**src/rtl/mem_arbiter.sv**
```systemverilog
// mem_arbiter: round-robin CPU/DMA share of MAR+RAM, each grant runs ADDR -> DATA -> RESP on the shared bus
module mem_arbiter #(
  parameter int ADDR_W = 16,
  parameter int DATA_W = 8
) (
  input  logic              clk_out,
  input  logic              rst,
  input  logic              cpu_req,
  input  logic              cpu_we,
  input  logic [ADDR_W-1:0] cpu_addr,
  input  logic [DATA_W-1:0] cpu_wdata,
  output logic              cpu_gnt,
  output logic              cpu_done,
  output logic [DATA_W-1:0] cpu_rdata,
  input  logic              dma_req,
  input  logic              dma_we,
  input  logic [ADDR_W-1:0] dma_addr,
  input  logic [DATA_W-1:0] dma_wdata,
  output logic              dma_gnt,
  output logic              dma_done,
  output logic [DATA_W-1:0] dma_rdata,
  input  logic [DATA_W-1:0] mem_rdata,
  output logic              bus_drive,
  output logic [ADDR_W-1:0] bus_out,
  output logic              mem_mar_write_en,
  output logic              mem_write_en,
  output logic              mem_out_en
);
  typedef enum logic [1:0] {IDLE, ADDR, DATA, RESP} state_t;
  state_t state, state_nxt;
  logic owner, we, last, c, d, any, pick, wr;
  always_ff @(posedge clk_out or posedge rst)
    if (rst) begin
      state <= IDLE;
      owner <= 1'b0;
      we <= 1'b0;
      last <= 1'b1;
      cpu_rdata <= '0;
      dma_rdata <= '0;
    end else begin
      state <= state_nxt;
      if ((state == IDLE || state == RESP) && any) begin
        owner <= pick;
        we <= pick ? dma_we : cpu_we;
      end
      if (state == RESP) last <= owner;
      if (state == DATA && !we && !owner) cpu_rdata <= mem_rdata;
      if (state == DATA && !we && owner) dma_rdata <= mem_rdata;
    end
  always_comb begin
    c = cpu_req && !(state == RESP && !owner);
    d = dma_req && !(state == RESP && owner);
    any = c || d;
    pick = (c && d) ? !last : d;
    state_nxt = state == ADDR ? DATA : state == DATA ? RESP : any ? ADDR : IDLE;
  end
  always_comb begin
    wr = state == DATA && we;
    cpu_gnt = state != IDLE && !owner;
    dma_gnt = state != IDLE && owner;
    cpu_done = state == RESP && !owner;
    dma_done = state == RESP && owner;
    mem_mar_write_en = state == ADDR;
    mem_write_en = wr;
    mem_out_en = state == DATA && !we;
    bus_drive = state == ADDR || wr;
    bus_out = state == ADDR ? (owner ? dma_addr : cpu_addr)
            : wr ? {{(ADDR_W-DATA_W){1'b0}}, owner ? dma_wdata : cpu_wdata} : '0;
  end
endmodule
```
**config.mk**
```make
export PLATFORM = asap7
export DESIGN_NAME = mem_arbiter
export DESIGN_NICKNAME = d
export VERILOG_FILES = /design/src/rtl/mem_arbiter.sv
export SDC_FILE = /design/constraint.sdc
export NUM_CORES = 1
export LEC_CHECK = 0
export ABC_AREA = 1
export BUFFER_PORTS_ARGS = -buffer_cell BUFx2_ASAP7_75t_R
export CAP_MARGIN = 25
export CORE_MARGIN = 1.5
export CORE_UTILIZATION = 45
export CORNER = BC
export CTS_CLUSTER_DIAMETER = 20
export DETAILED_ROUTE_END_ITERATION = 12
export PLACE_DENSITY_LB_ADDON = 0.05
export SYNTH_ARGS = -nofsm -noshare
export SYNTH_HDL_FRONTEND = slang
export SYNTH_SLANG_ARGS = --single-unit
```
**constraint.sdc**
```tcl
# times in ps, capacitances in fF
create_clock -name clk_out -period 220 [get_ports clk_out]
set_clock_uncertainty 20 [all_clocks]
set_input_delay 22 -clock clk_out [delete_from_list [all_inputs] [get_ports clk_out]]
set_output_delay 22 -clock clk_out [all_outputs]
set_load 1 [all_outputs]
```
== Word level (Yosys, flattened, before mapping) ==
Index checks and enable logic that the tools add are counted.
Storage, ports and cells
  output and inout port bits: 40
  register bits: 21
  bits of input ports: 62
Cells by class
  reduce and logical (&&, ||, !) cells: 22
  equal/unequal tests: 3
  mux-type cells: 9
Operators with widths (count)
  $mux W16: 2
  $mux W8: 2
  $logic_and A1 B1 Y1: 12
  $logic_not A1 Y1: 5
  $eq A2 B2 Y1 const B: 2
  $mux W2: 2
  $logic_or A1 B1 Y1: 3
  $mux W1: 3
  $eq A2 B1 Y1 const B: 1
  $logic_not A2 Y1: 1
  $reduce_bool A2 Y1: 1

== Depth between registers and ports, before layout ==
Gate-level depths: netlist of run 1.
  word-level depth: 8
  depth in mapped cells: 7

== Least setup slack after synthesis of run 1 ==
Ideal clock, no wire load.
  kind: reg-to-reg
  start: register state[1]
  end: register dma_rdata[0]
  stages on the path, launching flop included: 6
  clock period less this slack: 184.7 ps
  path buffers: 0
  setup slack: 35.3 ps
  data arrival time: 150.0 ps
  path through: DFFASRHQNx1 -> INVx4 -> NAND2x2 -> NOR2x2 -> NAND2x1 -> AO21x2
On the way
  word-level cells in the longest chain between the ends: 3
RTL lines
  start: declaration: line 30  | state_t state, state_nxt;
  start signal: assignment: line 41  | state <= state_nxt;
  $eq A2 B2 Y1: line 48  | if (state == DATA && !we && owner) dma_rdata <= mem_rdata;
  $logic_and A1 B1 Y1 (2 in series): line 48
  end signal: assignment: line 48
  end: declaration: line 21  | output logic [DATA_W-1:0] dma_rdata,
Every way passes these cells.
A chain may end at the register's enable or synchronous reset.

== Final worst setup path of run 1 ==
  start: register owner
  end: output port bus_out[5]
On the way
  word-level cells in the longest chain between the ends: 3
RTL lines
  start: declaration: line 31  | logic owner, we, last, c, d, any, pick, wr;
  start signal: assignment: line 43  | owner <= pick;
  $mux W8 (2 in series): line 68  | : wr ? {{(ADDR_W-DATA_W){1'b0}}, owner ? dma_wdata : cpu_wdata} : '0;
  $mux W16 *: line 67  | bus_out = state == ADDR ? (owner ? dma_addr : cpu_addr)
  end: declaration: line 24  | output logic [ADDR_W-1:0] bus_out,
Mark *: on every way between the ends. The rest lies on a longest branch, timed or not.

==> metrics, run 1 <==
outcome complete, but fails checks; failing checks setup timing; Layout Area Growth over Synthesis 66.15%; synth top area cells DFFASRHQNx1, AO21x1, OA21x2, AND3x1, AND2x2; count leader, synth AO21x1; nets 401; TritonCTS clock tree done; I/O pin count 102; Worst-path clk slew 29 ps; Routed Antenna Nets 0; die height 9.938 um; max cap viols 0; synthesis warning total 1; M2 WL 224 um; Hold Slack 1.145 ps; Worst setup EP type output pin; fraction of layout cells with a size suffix above 1 60.95%; clk root buf BUFx2; Seq cells post-synth 21; Worst-Skew Late Latency 35 ps; via count 2,237; fin crit share 102.5%; pin count of the biggest net entering global routing 30; RSZ-0062 raised after global routing yes; drt first pass iters 2; CP max FO 8; Final Max Slew Viols 0; CP Class reg -> out; Mapped Cells 174; top cell type's share of synthesized area 36.74%; Worst Path Required 178 ps; final core utilization 77.16%; Post-synth top cells AO21x1, DFFASRHQNx1, INVx1, OA21x2, AND3x1; Slew headroom 59.56%; final setup fails 11; detailed-route wire length 664 um; top_reg_cell synth DFFASRHQNx1; M3 wire length 322 um; vias per inst 5.765; worst hold path type in -> reg; sequential fraction of the synthesis area 36.74%; Final GP Congestion 0.5323; core box area 46.66 um2; Post-Syn Area 21.67 um2; fmax 4435 MHz; maximum VDD drop 8.748 mV; Total Die Area 98.76 um2; H-Tree Depth 1; Crit path arrival time 183 ps; per-instance average area after synthesis 0.1245 um2; grt total ovfl 0; post-synth top area cell DFFASRHQNx1; DR DRC count 0; final worst slack -5.491 ps; detailed placement HPWL 481.5 um; CP Launch Type flip-flop; r2r setup slk 13 ps; power density cells 37,390 nW/um2; Initial Utilization 46.44%; clock buffer count from CTS 3; Clock Tree Buf Depth 2; first-pass GRT wire length 1019 um; final hold viol count 0; post-synthesis cell type count 22; routed len/inst 1.711 um; port buffer count 101; Pleak 19.89 nW; M4 wire length 58 um; Die W 9.938 um; Worst-Margin Slew 129.4 ps; vias in the first global route 2,161; asr flop ratio synth 100.0%; minimum clock period 225.5 ps; Pwr Total 0.001346 W; cell row count 25; clock sinks 21; ant diodes 0; GR Util All Layers 7.939%; DRT iter0 DRCs 18
-- where the power goes --
| group | switching [W] | internal [W] |
|---|---|---|
| Clock | 0.0000471 | 0.0000217 |
| Sequential | 0.0000340 | 0.000245 |
| Combinational | 0.000454 | 0.000544 |
| Total | 0.000535 | 0.000811 |
-- metal layers --
metal,vias to the layer above,track usage [%],share of wire [%]
M1,888,-,-
M2,1117,15.01,34
M3,161,16.66,48
M4,71,2.794,8.7
M5,0,4.170,8.9
M6,0,0,0
M7,-,0,0
-- cell families after synthesis --
logic type / Yosys count / synth area share, %
AOI/OAI and AO/OA: 69 / 32.50
and+or+nand+nor: 48 / 20.52
buffers and inverters: 35 / 10.03
DFF: 21 / 36.74
other: 1 / 0.2019
-- worst paths after layout --
check,depth (start not counted),end,startpoint
min in group asynchronous,3,cpu_rdata[1],rst
max reg2reg,8,owner,state[0]
max in group asynchronous,3,last,rst
min reg2reg,2,cpu_rdata[0],cpu_rdata[0]
max,6,bus_out[5],owner
min,4,cpu_rdata[6],mem_rdata[6]
-- cells in the final DEF, fill, tap and decap left out --
cell,n
BUFx12f,2
NOR2x2,3
AND2x2,7
BUFx2,120
NAND2x2,3
AO21x1,25
BUFx4,1
BUFx3,22
NAND2x1,5
INVx1,21
AOI21x1,4
AND2x4,9
AO21x2,9
TIEHIx1,21
OA21x2,18
BUFx6f,4
AND3x1,17
NOR2x1,4
DFFASRHQNx1,21
AO22x1,8
OAI21x1,5
INVx3,2
NAND3x1,1
INVx4,3
INVx2,3
-- stage by stage --
step / setup TNS (ps) / std cells / area [um2] / worst slack [ps]
floorplan: 0 / 194 / 22.54 / 35.31
global placement: 0 / 338 / 30.73 / 16.41
detailed placement: 0 / 338 / 30.73 / 14.97
CTS: -27.50 / 382 / 34.85 / -4.088
global route: -104.8 / 388 / 36.00 / -11.39
finish: -43.10 / 388 / 36.00 / -5.491
-- critical path, cell delays in order (launching register included) --
cell	delay, ps
DFFASRHQNx1	50
BUFx6f	21
BUFx12f	16
AND2x4	13
AO21x1	14
AO22x1	19
BUFx3	13
-- flip-flops by register name, summed over array words and instances (netlist names) --
name and flops:
owner 1, dma_rdata 8, last 1, cpu_rdata 8, we 1, state 2
-- final cells by class --
class	instances	area [um2]
multi-input cells	118	12.28
repair buffers	146	11.66
fillers	262	10.66
flip-flops and latches	21	7.961
well taps	50	1.458
inverters	26	1.298
tie cells	21	0.9185
clock buffers	3	0.2187
repair inverters	2	0.1166
clock inverters	1	0.08748
-- timing repair --
item / 4_1_cts / 5_1_grt
endpoints found under the setup margin: 19 / 17
setup buffers: 11 / 4
gates cloned: 5 / 1
hold buffers: 24 / 1
pin swaps: 1 / 11
gates resized for setup: 20 / 13
hold endpoints to repair: 39 / 1
Note: power is estimated with default switching activity, not from simulation.
==> run 2: changes to the inputs <==
ABC_AREA = default   (was 1)
clock period = 270 ps   (was 220 ps; I/O delays follow)
==> run 2 against run 1 <==
  * The run ends with hold timing unresolved
  * Sequential power shrank 3%
  * Via count shrank 4.5%
  * Sequential share of layout area grew 1.6 points
  * Die area grew 4.4%
  * Critical endpoint is now bus_out[1]
  * Largest cell class unchanged
  * Highest routed layer unchanged
==> metrics, run 2 <==
routed len/inst 1.612 um; RSZ-0062 raised after global routing no; I/O pin count 102; Layout Area Growth over Synthesis 45.91%; M3 GRT Util 13.24%; power density cells 29,600 nW/um2; port buffer count 101; critical path's slowest cell DFFASRHQNx1; Worst Path Required 223 ps; per-instance average area after synthesis 0.1244 um2; DRT iter0 DRCs 37; setup_tns 0 ps; synth top area cells DFFASRHQNx1, AND2x2, AO21x1, OA21x2, NAND2x1; Post-Syn Area 23.02 um2; Final Max Slew Viols 0; final hold viol count 2; clock sinks 21; M4 Usage GRT 3.205%; post-synth top area cell DFFASRHQNx1; final setup fails 0; H-Tree Depth 1; Mapped Cells 185; fin crit share 94.30%; Total Die Area 103.1 um2; clk root buf BUFx2; commonest cells after routing, fill and taps aside BUFx2, AND2x2, AO21x1; DR DRC count 0; M2 Use GR 14.49%; Final GP Congestion 0.5414; fill count 319; nets 385; max cap viols 0; asr flop ratio synth 100.0%; Clock Tree Buf Depth 2; synthesis warning total 1; outcome complete, but fails checks; layer carrying the most global-route usage M2; GR Util All Layers 7.127%; Worst setup EP type output pin; Worst-Skew Late Latency 35 ps; cell row count 26; worst hold path type in -> async; Worst-Margin Slew 131.0 ps; top cell type's share of synthesized area 34.58%; core box area 50.04 um2; detailed placement HPWL 487.3 um; pin count of the biggest net entering global routing 27; Largest regs cpu_rdata x8, dma_rdata x8, state x2; Seq cells post-synth 21; Initial Utilization 46.01%; Crit path arrival time 208 ps; TritonCTS clock tree done; vias in the first global route 2,121; maximum VDD drop 5.677 mV; Pleak 18.28 nW; Worst-path clk slew 27 ps; critical path, cell by cell BUFx6f > AND2x2 > AO21x1 > AO32x1 > BUFx2; vias per inst 5.714; top_reg_cell synth DFFASRHQNx1; most common cell after layout, fill and taps aside BUFx2; CP max FO 21; fraction of layout cells with a size suffix above 1 59.94%; first-pass GRT wire length 949 um; final core utilization 67.13%; slowest stage delay, CP 69 ps; Routed Antenna Nets 0; Die W 10.15 um; sequential fraction of the synthesis area 34.58%; failing checks hold timing; drt first pass iters 3; grt total ovfl 0; post-synthesis cell type count 31; Slew headroom 59.06%; CP Launch Type flip-flop; CP Class reg -> out; Hold Slack -0.5908 ps; minimum clock period 254.6 ps; ant diodes 0; Post-synth top cells AND2x2, AO21x1, INVx1, DFFASRHQNx1, OA21x2; CTS resizes 0; via count 2,137; count leader, synth AND2x2; clock buffer count from CTS 3; die height 10.15 um; Setup Buffers After CTS 0; detailed-route wire length 603 um; fmax 3927 MHz
==> run 2: changes by cell type after synthesis, sizes merged, moves of 2 or more <==
| cell | change |
|---|---|
| NOR2 | -5 |
| OR4 | +2 |
| AND3 | -14 |
| OR2 | +2 |
| AO22 | -7 |
| OR3 | +2 |
| NAND2 | +8 |
| AND2 | +19 |
| BUF | +5 |
| OAI21 | -5 |
| AO32 | +8 |
| AOI21 | -3 |
| INV | -2 |
| AO21 | -8 |
==> run 2: repair_timing <==
item                                   in CTS  in global routing
hold buffers                               20                  0
setup endpoints to repair                   0                  0
endpoints found under the hold margin      18                  0
==> run 2: cell families (layout without fill, tap and decap cells) <==
| family | count (synthesis) | in the layout | synth area share (%) |
|---|---|---|---|
| flops | 21 | 21 | 34.58 |
| simple gates | 62 | 62 | 24.00 |
| buf+inv | 38 | 155 | 12.10 |
| compound gates | 62 | 62 | 28.44 |
| other cells | 1 | 21 | 0.1900 |
| xor+xnor | 1 | 1 | 0.6966 |
==> run 2: critical path, delay by kind of cell (launching register included) <==
kind            cells  cell delay [ps]
compound gates      2               37
buf+inv             2               43
flops               1               69
simple gates        1               19
==> run 2: routing by layer <==
layer / wire length [um] / part of all wire [%]
M7: 0 / 0
M6: 0 / 0
M5: 80 / 13
M4: 62 / 10
M3: 253 / 42
M2: 207 / 34
==> run 2: final cells by class <==
type | instances | area, um2 | area share (%)
Tap cell | 52 | 1.516 | 4.514
Timing Repair Buffer | 127 | 9.404 | 27.99
Clock buffer | 4 | 0.4520 | 1.345
Inverter | 24 | 1.108 | 3.299
Sequential cell | 21 | 7.961 | 23.70
Multi-Input combinational cell | 125 | 12.23 | 36.41
Tie cell | 21 | 0.9185 | 2.734
==> run 2: worst paths after layout <==
kind	startpoint	end	slack, ps	cells after the start
min in group clk_out	cpu_req	state[0]	8	3
max reg2reg	owner	we	41	6
min reg2reg	last	last	22	1
max	owner	bus_out[1]	15	5
max in group asynchronous	rst	last	183	2
min	rst	dma_rdata[0]	-0.6	2
==> run 2: stage by stage <==
step	cell area, um2	cells	hold WS [ps]	worst slack [ps]	total power, W
after detailed placement	31.68	350	21.23	56.07	0.0009148
after CTS	33.59	374	0.3445	16.11	0.001002
final	33.59	374	-0.5908	15.38	0.0009945
after global routing	33.59	374	1.370	7.232	0.001039
after global placement	31.68	350	21.00	58.54	0.0009111
after floorplan	23.90	205	11.88	80.23	0.0007608
==> run 2: where the power goes <==
part	switching (W)	total (W)	leakage, nW	internal, W
clock network	0.0000368	0.0000770	0.359	0.0000402
registers	0.0000570	0.000270	2.53	0.000213
logic	0.000273	0.000647	15.4	0.000374
